===== config.mk =====
export PLATFORM = ihp-sg13g2
export DESIGN_NAME = regfile_dump_serializer
export DESIGN_NICKNAME = d
export VERILOG_FILES = /design/src/rtl/regfile_dump_serializer.sv
export SDC_FILE = /design/constraint.sdc
export NUM_CORES = 1
export LEC_CHECK = 0
export BUFFER_PORTS_ARGS = -buffer_cell sg13g2_buf_2
export CORE_MARGIN = 20
export CORE_UTILIZATION = 55
export DETAILED_ROUTE_END_ITERATION = 6
export PLACE_DENSITY = 0.87
export SYNTH_ARGS = -nofsm -noshare
export SYNTH_HDL_FRONTEND = slang
export SYNTH_SLANG_ARGS = --single-unit

===== constraint.sdc =====
create_clock -name clk_i -period 1.99 [get_ports clk_i]
set_clock_uncertainty 0.1 [all_clocks]
set_input_delay 0.398 -clock clk_i [delete_from_list [all_inputs] [get_ports clk_i]]
set_output_delay 0.398 -clock clk_i [all_outputs]
set_load 0.02 [all_outputs]

===== src/rtl/regfile_dump_serializer.sv =====
// Streams every architectural register (x0 first, LSB first) to the UART TX byte interface.
// Borrows register-file read port B while busy; x0 is always sent as zero.
module regfile_dump_serializer #(
  parameter int NUM_REGS = 32,
  parameter int ADDR_W   = 5,
  parameter int DATA_W   = 32
) (
  input  logic              clk_i,
  input  logic              reset_i,
  input  logic              start_i,
  output logic              busy_o,
  output logic              rd_req_o,
  output logic [ADDR_W-1:0] rd_addr_o,
  input  logic [DATA_W-1:0] rd_data_i,
  output logic [7:0]        tx_data_o,
  output logic              tx_valid_o,
  input  logic              tx_ready_i,
  output logic              done_o
);

  localparam int NB    = DATA_W / 8;
  localparam int CNT_W = (NB > 1) ? $clog2(NB) : 1;
  localparam logic [CNT_W-1:0]  LAST_BYTE = CNT_W'(NB - 1);
  localparam logic [ADDR_W-1:0] LAST_IDX  = ADDR_W'(NUM_REGS - 1);

  typedef enum logic [2:0] {
    S_IDLE,
    S_READ,
    S_LATCH,
    S_SEND,
    S_DONE
  } state_e;

  state_e              state_q, state_d;
  logic [ADDR_W-1:0]   idx_q, idx_d;
  logic [ADDR_W-1:0]   rd_addr_q, rd_addr_d;
  logic [CNT_W-1:0]    byte_cnt_q, byte_cnt_d;
  logic [DATA_W-1:0]   shreg_q, shreg_d;
  logic                tx_valid_q, tx_valid_d;

  always_ff @(posedge clk_i) begin
    if (reset_i) begin
      state_q    <= S_IDLE;
      idx_q      <= '0;
      rd_addr_q  <= '0;
      byte_cnt_q <= '0;
      shreg_q    <= '0;
      tx_valid_q <= 1'b0;
    end else begin
      state_q    <= state_d;
      idx_q      <= idx_d;
      rd_addr_q  <= rd_addr_d;
      byte_cnt_q <= byte_cnt_d;
      shreg_q    <= shreg_d;
      tx_valid_q <= tx_valid_d;
    end
  end

  always_comb begin
    state_d    = state_q;
    idx_d      = idx_q;
    rd_addr_d  = rd_addr_q;
    byte_cnt_d = byte_cnt_q;
    shreg_d    = shreg_q;
    tx_valid_d = tx_valid_q;
    case (state_q)
      S_IDLE: begin
        if (start_i) begin
          idx_d     = '0;
          rd_addr_d = '0;
          state_d   = S_READ;
        end
      end
      S_READ: state_d = S_LATCH;
      S_LATCH: begin
        // x0 reads as zero regardless of what the BRAM word holds
        shreg_d    = (idx_q == '0) ? '0 : rd_data_i;
        byte_cnt_d = '0;
        tx_valid_d = 1'b1;
        state_d    = S_SEND;
      end
      S_SEND: begin
        if (tx_valid_q && tx_ready_i) begin
          shreg_d    = shreg_q >> 8;
          byte_cnt_d = byte_cnt_q + 1'b1;
          if (byte_cnt_q == LAST_BYTE) begin
            tx_valid_d = 1'b0;
            if (idx_q == LAST_IDX) begin
              state_d = S_DONE;
            end else begin
              idx_d     = idx_q + 1'b1;
              rd_addr_d = idx_q + 1'b1;
              state_d   = S_READ;
            end
          end
        end
      end
      S_DONE:  state_d = S_IDLE;
      default: state_d = S_IDLE;
    endcase
  end

  assign busy_o     = (state_q == S_READ) || (state_q == S_LATCH) || (state_q == S_SEND);
  assign rd_req_o   = busy_o;
  assign rd_addr_o  = rd_addr_q;
  assign tx_data_o  = shreg_q[7:0];
  assign tx_valid_o = tx_valid_q;
  assign done_o     = (state_q == S_DONE);

endmodule

Word level (Yosys, flattened, before mapping)
Cells that the tools add are included.
- $add $sub $neg: 2
- reduce and logical (&&, ||, !) cells: 11
- mux-type cells: 18
- eq/ne operators: 10
- operator list (kind ; count):
    32-bit 2-to-1 mux ; 2
    32-bit one-hot mux with 2 select lines ; 1
    5-bit 2-to-1 mux ; 4
    3-bit 2-to-1 mux ; 4
    3-bit one-hot mux with 4 select lines ; 1
    5-bit one-hot mux with 2 select lines ; 1
    2-bit inequality test, second input constant ; 4
    3-bit by 2-bit == test with 1-bit output, second input constant ; 2
    3-bit AND reduction ; 2
    5-bit by 1-bit adder with 5-bit output, second input constant ; 1
    5-bit == test, second input constant ; 1
    5-bit logical NOT ; 1
    5-bit AND reduction ; 1
    2-bit one-hot mux with 2 select lines ; 1
    2-bit nonzero test ; 2
    3-bit by 1-bit == test with 1-bit output, second input constant ; 1
    3-bit == test, second input constant ; 1
    3-bit logical NOT ; 1
    2-bit by 1-bit adder with 2-bit output, second input constant ; 1
    2-bit == test, second input constant ; 1
    1-bit logical OR ; 2
    1-bit 2-to-1 mux ; 2
    2-bit 2-to-1 mux ; 1
    1-bit one-hot mux with 2 select lines ; 1
    2 further kinds ; 2
- bits of input ports: 36
- logic and storage cells: 46
- output and inout bits: 17
- bits in registers: 43

Longest topological paths before layout
Gate-level depths: netlist of run 1.
- depth after elaboration: 5
- depth in mapped cells: 8
- mapped depth without buffers: 5

Worst setup path after synthesis of run 1
Ideal clock, no wire load.
- kind: in2reg
- start point: input port tx_ready_i
- end point: register shreg_q[10]
- arrival: 1.140 ns
- buffers on the path: 2
- library setup time: 0.128 ns
- slack: 0.622 ns
- stages on the path: 7
- data required time: 1.762 ns
- cell sequence: nand2_2 -> a21o_1 -> buf_4 -> nor3_2 -> buf_8 -> nand2_2 -> a21oi_2
- longest elaborated chain between the ends: 3
- ends and longest elaborated chain (what ; RTL line ; RTL):
    start, declared ; 17 ; input logic tx_ready_i,
    1-bit logical AND ; 83 ; if (tx_valid_q && tx_ready_i) begin
    2-bit inequality test (no line) ; -- ;
    2-bit AND reduction (no line) ; -- ;
    end signal, assigned ; 54 ; shreg_q <= shreg_d;
    end, declared ; 38 ; logic [DATA_W-1:0] shreg_q, shreg_d;
No other way between the ends.
A chain may end at the register's enable or synchronous reset.

Final worst setup path of run 1
- start point: register state_q[1]
- end point: register shreg_q[3]
- longest elaborated chain between the ends: 3
- elaborated cells between the ends (all ways): 6
- those cells by class: eq/ne: 3; mux: 1; reduce/logical: 2
- ends and longest elaborated chain (what ; RTL line ; RTL):
    start, declared ; 34 ; state_e state_q, state_d;
    start signal, assigned ; 50 ; state_q <= state_d;
    3-bit by 2-bit == test with 1-bit output ; 66 ; case (state_q)
    2-bit inequality test (no line) or 2-bit nonzero test (tied branches) ; -- ;
    2-bit AND reduction (no line) ; -- ;
Several ways; a longest one is shown, not always the timed one.

==> results of run 1 <==
-- cell families after synthesis --
logic type / after synthesis
flops: 43
compound gates: 80
buf+inv: 32
simple gates: 76
other cells: 1
xor+xnor: 1
-- registers in the layout (all words and copies together) (netlist names) --
signal / count
rd_addr_o: 5
shreg_q: 32
tx_valid_o: 1
state_q: 3
byte_cnt_q: 2
-- cell type report --
| type | instances | area [µm²] |
|---|---|---|
| multi-input cells | 157 | 1677 |
| tie cells | 43 | 312.1 |
| clock buffers | 9 | 130.6 |
| repair buffers | 76 | 647.7 |
| fillers | 376 | 2210 |
| flip-flops and latches | 43 | 2107 |
| clock inverters | 5 | 27.22 |
| inverters | 6 | 34.47 |
-- cell usage in the layout, fill, tap and decap left out, types with 7 or more instances in the layout --
cell type   n
buf_2      53
dfrbpq_1   43
inv_1      10
nor3_1      7
tiehi      43
buf_1      23
buf_4       9
a21oi_2    22
nand2_2    23
a21oi_1    11
nor2_1     15
a22oi_1    32
o21ai_1     8
-- report_power, final --
| part | internal (µW) | total, µW | switching [µW] |
|---|---|---|---|
| registers | 1190 | 1200 | 14.0 |
| clock network | 174 | 365 | 192 |
| logic | 77.4 | 218 | 140 |
| total | 1440 | 1790 | 346 |
-- worst reg2reg max path, delay by kind of cell (launching register included) --
family,cells,stage delay (ns)
AO/OA/AOI/OAI,2,0.18
AND/OR/NAND/NOR,2,0.53
flip-flops,1,0.26
buffers and inverters,2,0.33
-- final timing paths --
| check | to | slack (ns) | depth (start not counted) | from |
|---|---|---|---|---|
| max reg2reg | shreg_q[3]$_SDFFE_PP0P_ | 0.47 | 6 | state_q[1]$_SDFFE_PP0P_ |
| max | shreg_q[3]$_SDFFE_PP0P_ | 0.47 | 6 | state_q[1]$_SDFFE_PP0P_ |
| min reg2reg | shreg_q[30]$_SDFFE_PP0P_ | 0.23 | 2 | shreg_q[30]$_SDFFE_PP0P_ |
| min | shreg_q[30]$_SDFFE_PP0P_ | 0.23 | 2 | shreg_q[30]$_SDFFE_PP0P_ |
-- per-layer routing --
layer	vias to the layer above	routed length, µm	part of all wire (%)
Metal1	1022	-	-
Metal4	0	204	2.7
Metal5	-	0	0
Metal2	823	4019	53
Metal3	38	3313	44
-- metrics by stage --
| step | cells | total power (µW) | hold WS [ns] | util (%) |
|---|---|---|---|---|
| after floorplan | 275 | 1373 | 0.1895 | - |
| after global placement | 325 | 1428 | 0.2083 | 66.86 |
| after detailed placement | 325 | 1434 | 0.2131 | 66.86 |
| after CTS | 339 | 1797 | 0.2240 | 69.07 |
| after global routing | 339 | 1856 | 0.2099 | 69.07 |
| final | 339 | 1787 | 0.2269 | 69.07 |
==> out/qor.yml, run 1 <==
timing:
  drv_fanout: 0
  final.setup.worst_slack_ns: 0.4678
  fmax_mhz: 657.0
  fin_setup_tns_ns: 0
  relSlewSlack_pct: 88.58
  fin_crit_ns: 1.522
  finalHoldViolCount: 0
  setup_violations: 0
  tightest_slew_ns: 0.2863
  period_share_pct: 76.49
  slew_violations: 0
  rsz0062_at_grt: "no"
job:
  drv_cap: 0
placement:
  dp_hpwl_mm: 6.047
  dpl_worst_slack_ns: 0.3203
  place.gp.congestion: 0.5049
  portBuffers: 52
  dpl_cell_area_um2: 4777
logic_synthesis:
  synth.most_common_cell: "dfrbpq_1"
  ys_ff_latch: 43
  synth.avg_cell_area_um2: 17.58
  synthMuxAreaShare_pct: 0
  synth_ff_type: "dfrbpq_1"
  synth_comb_area_leader: "compound AO/OA/AOI/OAI gates"
  synthesis.area_um2: 4095
  ys_types: 32
  syn_inst: 233
  ys_seq_area_share_pct: 51.46
  yosys.area.top_type: "dfrbpq_1"
  yosysTopAreaCellShare_pct: 51.46
  synth_area_leaders: "dfrbpq_1, a22oi_1, a21oi_2"
  synth_compound_area_share_pct: 22.75
  synth-simple-area-share_pct: 17.82
  yosys_warnings: 1
  ys_top_cells_by_count: "dfrbpq_1, a22oi_1, nand2_2"
  synth_xor_area_share_pct: 0.3546
clock_network:
  clkTransAtPathRegs_ns: 0.04
  tritoncts: "done"
  htreeDepth: 3
  cts_resized: 0
  cts_buffer_depth: 2
  root_buffer: "buf_4"
  cts_buffers: 9
  cts_setup_buffers: 0
  hold_buffers: 0
  cts.sinks: 43
  worstSkewPairLatency_ns: 0.23
critical_path:
  cp_slowest_cell: "nand3b_1"
  crit_buf_inv: 2
  slowest_delay_ns: 0.30
  start_kind: "register"
  crit_path_end_kind: "register"
  path_cells: "nand3b_1, nor2_2, buf_1, buf_1, a22oi_1, a21oi_2"
  crit_top_cell: "buf_1"
  crit_fanout: 8
  crit_family: "simple AND/OR/NAND/NOR gates"
  worstPathArrival_ns: 1.52
  path_class: "register to register"
  critPathRequiredTime_ns: 1.99
pwr:
  max-vdd-ir-drop_mv: 3.541
  p_leak_uw: 0.1557
  p_per_area_nw_per_um2: 362.1
global_route:
  first_global_vias: 1971
  antenna_found_initial: 0
  grt_start_max_net_pins: 9
  metal4_usage_pct: 0
  grt_pass1_wl_mm: 11.87
  grt_overflow: 0
  use_metal2_pct: 17.40
  grt_util_metal3_pct: 10.57
  grt.busiest_layer: "Metal2"
  grt_use_total_pct: 6.772
route:
  wirelength_mm: 7.536
  first_pass_iters: 4
  drc: 0
  ant_nets: 0
  dr_total_vias: 1883
  wl_per_cell_um: 22.23
  drtIter0Drc: 110
  post_drt_via_cell_ratio: 5.555
cells_and_area:
  area_growth_pct: 20.51
  nNetsFinal: 372
  finalInstanceArea_um2: 4935
  drive_above_1_share_pct: 32.45
  num_antenna_cells: 0
outcome:
  status: "completed"
hold_path:
  hp-class: "register to register"
floorplanning:
  coreArea_um2: 7145
  start_util_pct: 57.31
  dieArea_um2: 15950
  tap-cell-count: 0
  die_w_um: 126.3
  io_pins: 53
  die_y_um: 126.3
  row_count: 22
Power figures use the tool's default switching activity.
==> inputs of run 2 (changes only) <==
--- a/config.mk
+++ b/config.mk
@@ -7,9 +7,9 @@
 export LEC_CHECK = 0
 export BUFFER_PORTS_ARGS = -buffer_cell sg13g2_buf_2
 export CORE_MARGIN = 20
-export CORE_UTILIZATION = 55
+export CORE_UTILIZATION = 49
 export DETAILED_ROUTE_END_ITERATION = 6
-export PLACE_DENSITY = 0.87
+export PLACE_DENSITY = 0.82
 export SYNTH_ARGS = -nofsm -noshare
 export SYNTH_HDL_FRONTEND = slang
 export SYNTH_SLANG_ARGS = --single-unit
==> constraint.sdc (replaced) <==
create_clock -name clk_i -period 1.25 [get_ports clk_i]
set_clock_uncertainty 0.1 [all_clocks]
set_input_delay 0.25 -clock clk_i [delete_from_list [all_inputs] [get_ports clk_i]]
set_output_delay 0.25 -clock clk_i [all_outputs]
set_load 0.02 [all_outputs]
==> run 2 against run 1 <==
Clock power increased by 62%. Non-clock buffer count rose by 15. Via count rose by 2.2%. Critical path depth fell by 2. Flip-flop and latch count did not move. First-iteration DRC count increased by 40%.
==> out/qor.yml, run 2 (same netlist as run 1, synthesis figures left out) <==
outcome:
  status: "completed"
timing:
  setup_violations: 0  # unchanged
  period_share_pct: 94.20
  slew_violations: 0  # unchanged
  drv_fanout: 0  # unchanged
  final.setup.worst_slack_ns: 0.07256  # -0.3953 ns
  fin_crit_ns: 1.177
  rsz0062_at_grt: "no"
  relSlewSlack_pct: 93.10  # +4.5 points
  finalHoldViolCount: 0  # unchanged
  tightest_slew_ns: 0.1730  # -0.1134 ns
  fmax_mhz: 849.3
job:
  drv_cap: 0  # unchanged
floorplanning:
  dieArea_um2: 17270  # +8.3%
  tap-cell-count: 0  # unchanged
  die_w_um: 131.4  # +4.1%
  row_count: 23  # +4.5%
  io_pins: 53  # unchanged
  die_y_um: 131.4  # +4.1%
  coreArea_um2: 7929  # +11%
  start_util_pct: 51.65  # -5.7 points
route:
  wirelength_mm: 8.295  # +10%
  wl_metal4_um: 154  # -25%
  drtIter0Drc: 154  # +40%
  wl_metal3_mm: 3.478  # +5.0%
  first_pass_iters: 4  # unchanged
  dr_total_vias: 1925  # +2.2%
  post_drt_via_cell_ratio: 5.438  # -2.1%
  drc: 0  # unchanged
  wl_per_cell_um: 23.43  # +5.4%
  ant_nets: 0  # unchanged
  wl_metal2_mm: 4.662  # +16%
critical_path:
  crit_path_end_kind: "primary output"
  path_class: "register to primary output"
  crit_fanout: 7  # -1
  regToRegSetupSlack_ns: 0.08  # -0.39 ns
  critPathRequiredTime_ns: 0.90  # -1.09 ns
  worstPathArrival_ns: 0.83  # -0.69 ns
  start_kind: "register"
  worst-r2r-cell-count: 7  # +1
cells_and_area:
  area_growth_pct: 26.45
  num_antenna_cells: 0  # unchanged
  post-route-util_pct: 65.31  # -3.8 points
  drive_above_1_share_pct: 37.01  # +4.6 points
  stdcell_count: 354  # +4.4%
  largest-register: "shreg_q"
  nNetsFinal: 387  # +4.0%
  final_common_cell: "buf_2"
  mostFrequentLayoutCells: "buf_2, tiehi, dfrbpq_1"
  largest_reg_flops: 32  # unchanged
  finalInstanceArea_um2: 5178  # +4.9%
clock_network:
  cts.sinks: 43  # unchanged
  hold_buffers: 0  # unchanged
  cts_buffer_depth: 2  # unchanged
  clkTransAtPathRegs_ns: 0.05  # about the same
  root_buffer: "buf_4"
  tritoncts: "done"
  htreeDepth: 3  # unchanged
  worstSkewPairLatency_ns: 0.23  # about the same
  cts_buffers: 9  # unchanged
global_route:
  grt_use_total_pct: 6.718  # -0.054 points
  first_global_vias: 1990  # +0.96%
  grt_start_max_net_pins: 9  # unchanged
  grt_pass1_wl_mm: 12.82  # +8.1%
  antenna_found_initial: 0  # unchanged
  grt_overflow: 0  # unchanged
placement:
  dp.cells: 338  # +4.0%
  portBuffers: 52  # unchanged
  dpl_worst_slack_ns: -0.03331  # -0.3536 ns
  place.gp.congestion: 0.5019  # -0.59%
  dp_hpwl_mm: 6.680  # +10%
  dpl_cell_area_um2: 4991  # +4.5%
pwr:
  p_leak_uw: 0.2013  # +29%
  p_per_area_nw_per_um2: 560.0  # +55%
  max-vdd-ir-drop_mv: 8.077  # +130%
hold_path:
  hp-class: "input pin to register"
  min_delay_path_depth: 2  # unchanged
==> run 2: changes by cell type in the layout (fill, tap and decap cells not counted), sizes merged <==
cell  change
buf      +15
==> run 2: worst max-delay path, cell delays in order, from the launching register on <==
cell and delay [ns]:
dfrbpq_2 0.21, buf_1 0.10, nor2_1 0.09, and2_1 0.10
buf_2 0.10
==> run 2: routing by layer <==
layer / part of all wire [%] / global-route usage (%) / vias to the layer above
Metal4: 1.9 / 0 / 0
Metal5: 0 / 0 / -
Metal3: 42 / 9.859 / 26
Metal2: 56 / 18.06 / 842
Metal1: - / - / 1057
==> run 2: layout make-up <==
class / instances / area (µm²)
inverters: 6 / 34.47
repair buffers: 91 / 881.8
multi-input cells: 157 / 1680
flip-flops and latches: 43 / 2112
tie cells: 43 / 312.1
clock inverters: 5 / 27.22
fillers: 406 / 2751
clock buffers: 9 / 130.6
==> run 2: through the flow <==
stage | hold WS, ns | setup TNS, ns | power, µW
final | 0.06890 | 0 | 2900
after detailed placement | 0.2121 | -0.09230 | 2316
after global routing | 0.05167 | 0 | 3007
after floorplan | 0.1895 | 0 | 2185
after CTS | 0.06264 | 0 | 2910
after global placement | 0.2070 | 0 | 2305
==> run 2: power by group <==
| part | switching (µW) | internal [µW] | total (µW) |
|---|---|---|---|
| Clock | 316 | 277 | 593 |
| Combinational | 234 | 153 | 387 |
| Sequential | 22.0 | 1900 | 1920 |
| Total | 572 | 2330 | 2900 |
==> run 2: path summary, 6_finish.rpt <==
kind                                   start                    endpoint
setup / recovery     state_q[0]$_SDFFE_PP0P_                      done_o
hold / removal                       reset_i   rd_addr_o[4]$_SDFFE_PP0P_
setup reg to reg     state_q[2]$_SDFFE_PP0P_    shreg_q[28]$_SDFFE_PP0P_
hold reg to reg   byte_cnt_q[1]$_SDFFE_PP0P_  byte_cnt_q[1]$_SDFFE_PP0P_
==> run 2: repair_timing <==
item,4_1_cts,5_1_grt
resized for setup,0,6
pin swaps,1,2
hold endpoints to repair,0,0
endpoints found under the setup margin,5,20
setup buffers,2,0
==> inputs of run 3 (changes only) <==
--- a/config.mk
+++ b/config.mk
@@ -7,9 +7,10 @@
 export LEC_CHECK = 0
 export BUFFER_PORTS_ARGS = -buffer_cell sg13g2_buf_2
 export CORE_MARGIN = 20
-export CORE_UTILIZATION = 49
+export CORE_UTILIZATION = 51
+export CTS_BUF_LIST = sg13g2_buf_8
 export DETAILED_ROUTE_END_ITERATION = 6
-export PLACE_DENSITY = 0.82
+export PLACE_DENSITY = 0.85
 export SYNTH_ARGS = -nofsm -noshare
 export SYNTH_HDL_FRONTEND = slang
 export SYNTH_SLANG_ARGS = --single-unit
==> run 3 against run 2 <==
Global-route usage grew 0.084 points. Register-to-register slack lost 0.02 ns. Non-clock buffer count shrank 2. Fmax shrank 0.89%. Sequential power is essentially flat. Setup slack lost 0.011 ns. Via count shrank 1.3%. Clock power grew 52%. Worst hold slack gained 0.072 ns. Sequential share of layout area shrank 0.46 points. Wire length shrank 2.3%. Final cell count shrank 0.56%. Largest cell class unchanged. Highest routed layer unchanged.
==> out/qor.yml, run 3 (same netlist as run 1, synthesis figures left out) <==
placement:
  dp_hpwl_mm: 6.268  # -6.2%
  place.gp.congestion: 0.5166  # +2.9%
  dp.cells: 337  # -0.30%
  dpl_cell_area_um2: 4971  # -0.40%
  portBuffers: 52  # unchanged
critical_path:
  critPathRequiredTime_ns: 1.20  # +0.30 ns
  path_class: "register to register"
  worstPathArrival_ns: 1.14  # +0.31 ns
  crit_cells: 6  # +2
  cp_slowest_cell: "dfrbpq_2"
  crit_path_end_kind: "register"
  slowest_delay_ns: 0.22  # about the same
  crit_fanout: 8  # +1
  worst-r2r-cell-count: 6  # -1
  worstSetupStartpoint: "state_q[1]$_SDFFE_PP0P_"
  endpoint: "shreg_q[23]$_SDFFE_PP0P_"
  crit_buf_inv: 2  # unchanged
  crit_top_cell: "buf_2"
  crit_family: "compound AO/OA/AOI/OAI gates"
  r2r-start: "state_q[1]$_SDFFE_PP0P_"
  timing.rr.end: "shreg_q[23]$_SDFFE_PP0P_"
  regToRegSetupSlack_ns: 0.06  # -0.02 ns
  start_kind: "register"
  path_cells: "nand2b_1, a21o_1, buf_2, buf_2, a221oi_1, nor2_1"
cells_and_area:
  num_antenna_cells: 0  # unchanged
  area_growth_pct: 27.78
  drive_above_1_share_pct: 35.51  # -1.5 points
  largest_reg_flops: 32  # unchanged
  nNetsFinal: 385  # -0.52%
  stdcell_count: 352  # -0.56%
  finalInstanceArea_um2: 5233  # +1.1%
  largest-register: "shreg_q"
  final_common_cell: "buf_2"
  mostFrequentLayoutCells: "buf_2, tiehi, dfrbpq_1"
route:
  first_pass_iters: 4  # unchanged
  wl_per_cell_um: 23.01  # -1.8%
  wirelength_mm: 8.101  # -2.3%
  dr_total_vias: 1900  # -1.3%
  drtIter0Drc: 91  # -41%
  drc: 0  # unchanged
  ant_nets: 0  # unchanged
  post_drt_via_cell_ratio: 5.398  # -0.74%
timing:
  relSlewSlack_pct: 91.51  # -1.6 points
  slew_violations: 0  # unchanged
  fmax_mhz: 841.7  # -0.89%
  drv_fanout: 0  # unchanged
  fin_crit_ns: 1.188  # +0.01062 ns
  tightest_slew_ns: 0.2129  # +0.03989 ns
  period_share_pct: 95.05  # +0.85 points
  finalHoldViolCount: 0  # unchanged
  setup_violations: 0  # unchanged
clock_network:
  cts_buffer_depth: 2  # unchanged
  worstSkewPairLatency_ns: 0.17  # -0.06 ns
  htreeDepth: 3  # unchanged
  cts.sinks: 43  # unchanged
  clkTransAtPathRegs_ns: 0.03  # -0.02 ns
  tritoncts: "done"
  root_buffer: "buf_8"
  cts_buffers: 9  # unchanged
job:
  drv_cap: 0  # unchanged
floorplanning:
  dieArea_um2: 16800  # -2.7%
  start_util_pct: 55.16  # +3.5 points
  row_count: 22  # -4.3%
  die_y_um: 129.6  # -1.4%
  io_pins: 53  # unchanged
  tap-cell-count: 0  # unchanged
  die_w_um: 129.6  # -1.4%
  coreArea_um2: 7425  # -6.4%
pwr:
  swShare_pct: 19.20  # -0.52 points
  max-vdd-ir-drop_mv: 13.14  # +63%
  switching_power_uw: 616.7  # +7.8%
  p_per_area_nw_per_um2: 613.7  # +9.6%
  p_leak_uw: 0.1655  # -18%
  p_seq_share_pct: 60.0  # -6.2 points
  clkPwrFrac_pct: 28.1  # +7.7 points
  internal_power_uw: 2595  # +11%
  combinationalPowerShare_pct: 11.8  # -1.5 points
hold_path:
  hp-class: "input pin to register"
global_route:
  grt_start_max_net_pins: 9  # unchanged
  antenna_found_initial: 0  # unchanged
  grt_use_total_pct: 6.802  # +0.084 points
  first_global_vias: 2023  # +1.7%
  grt_pass1_wl_mm: 12.80  # -0.17%
  grt_overflow: 0  # unchanged
outcome:
  status: "completed"
[run 3: per-stage QoR]
stage | setup slack (ns) | util, % | power (µW) | hold slack (ns) | TNS, ns
floorplan | 0.01657 | - | 2185 | 0.1895 | 0
global placement | 0.04363 | 66.96 | 2301 | 0.2062 | 0
detailed placement | 0.02122 | 66.96 | 2308 | 0.2158 | 0
CTS | 0.006986 | 70.19 | 3215 | 0.1288 | 0
global route | -0.004811 | 70.48 | 3328 | 0.1371 | -0.005105
finish | 0.06194 | 70.48 | 3211 | 0.1408 | 0
[run 3: how the worst min path moves through the flow]
stage	start	to	slack, ns	depth (start not counted)
global route	rd_data_i[20]	shreg_q[20]$_SDFFE_PP0P_	0.14	3
detailed placement	shreg_q[25]$_SDFFE_PP0P_	shreg_q[25]$_SDFFE_PP0P_	0.22	2
finish	start_i	rd_addr_o[4]$_SDFFE_PP0P_	0.14	2
floorplan	byte_cnt_q[1]$_SDFFE_PP0P_	byte_cnt_q[1]$_SDFFE_PP0P_	0.19	2
global placement	byte_cnt_q[1]$_SDFFE_PP0P_	byte_cnt_q[1]$_SDFFE_PP0P_	0.21	2
CTS	start_i	rd_addr_o[4]$_SDFFE_PP0P_	0.13	2
[run 3: power groups by stage]
| stage | Clock (µW) | Combinational (µW) | Sequential, µW |
|---|---|---|---|
| detailed placement | 0 | 366 | 1940 |
| global placement | 0 | 360 | 1940 |
| global route | 983 | 415 | 1930 |
| floorplan | 0 | 246 | 1940 |
| finish | 903 | 380 | 1930 |
| CTS | 921 | 370 | 1920 |
[run 3: cell type report]
type | count | area (µm²)
fill | 369 | 2192
inverter | 6 | 34.47
multi-input combinational | 157 | 1680
sequential | 43 | 2110
tie | 43 | 312.1
timing repair buffer | 89 | 856.4
clock buffer | 9 | 212.3
clock inverter | 5 | 27.22
[run 3: repair_timing]
action	CTS	global route
hold buffers	0	0
resized for setup	0	5
endpoints found under the setup margin	0	33
setup buffers	0	1
[run 3: layer usage]
layer   global-route usage, %  routed length, µm
Metal3                  10.14               3388
Metal5                      0                  0
Metal2                  18.12               4524
Metal4                      0                187
[run 3: worst register-to-register path, stage by stage (launching register included)]
cell and delay, ns:
dfrbpq_2 0.22, nand2b_1 0.09, a21o_1 0.14, buf_2 0.13, buf_2 0.14, a221oi_1 0.18
nor2_1 0.06
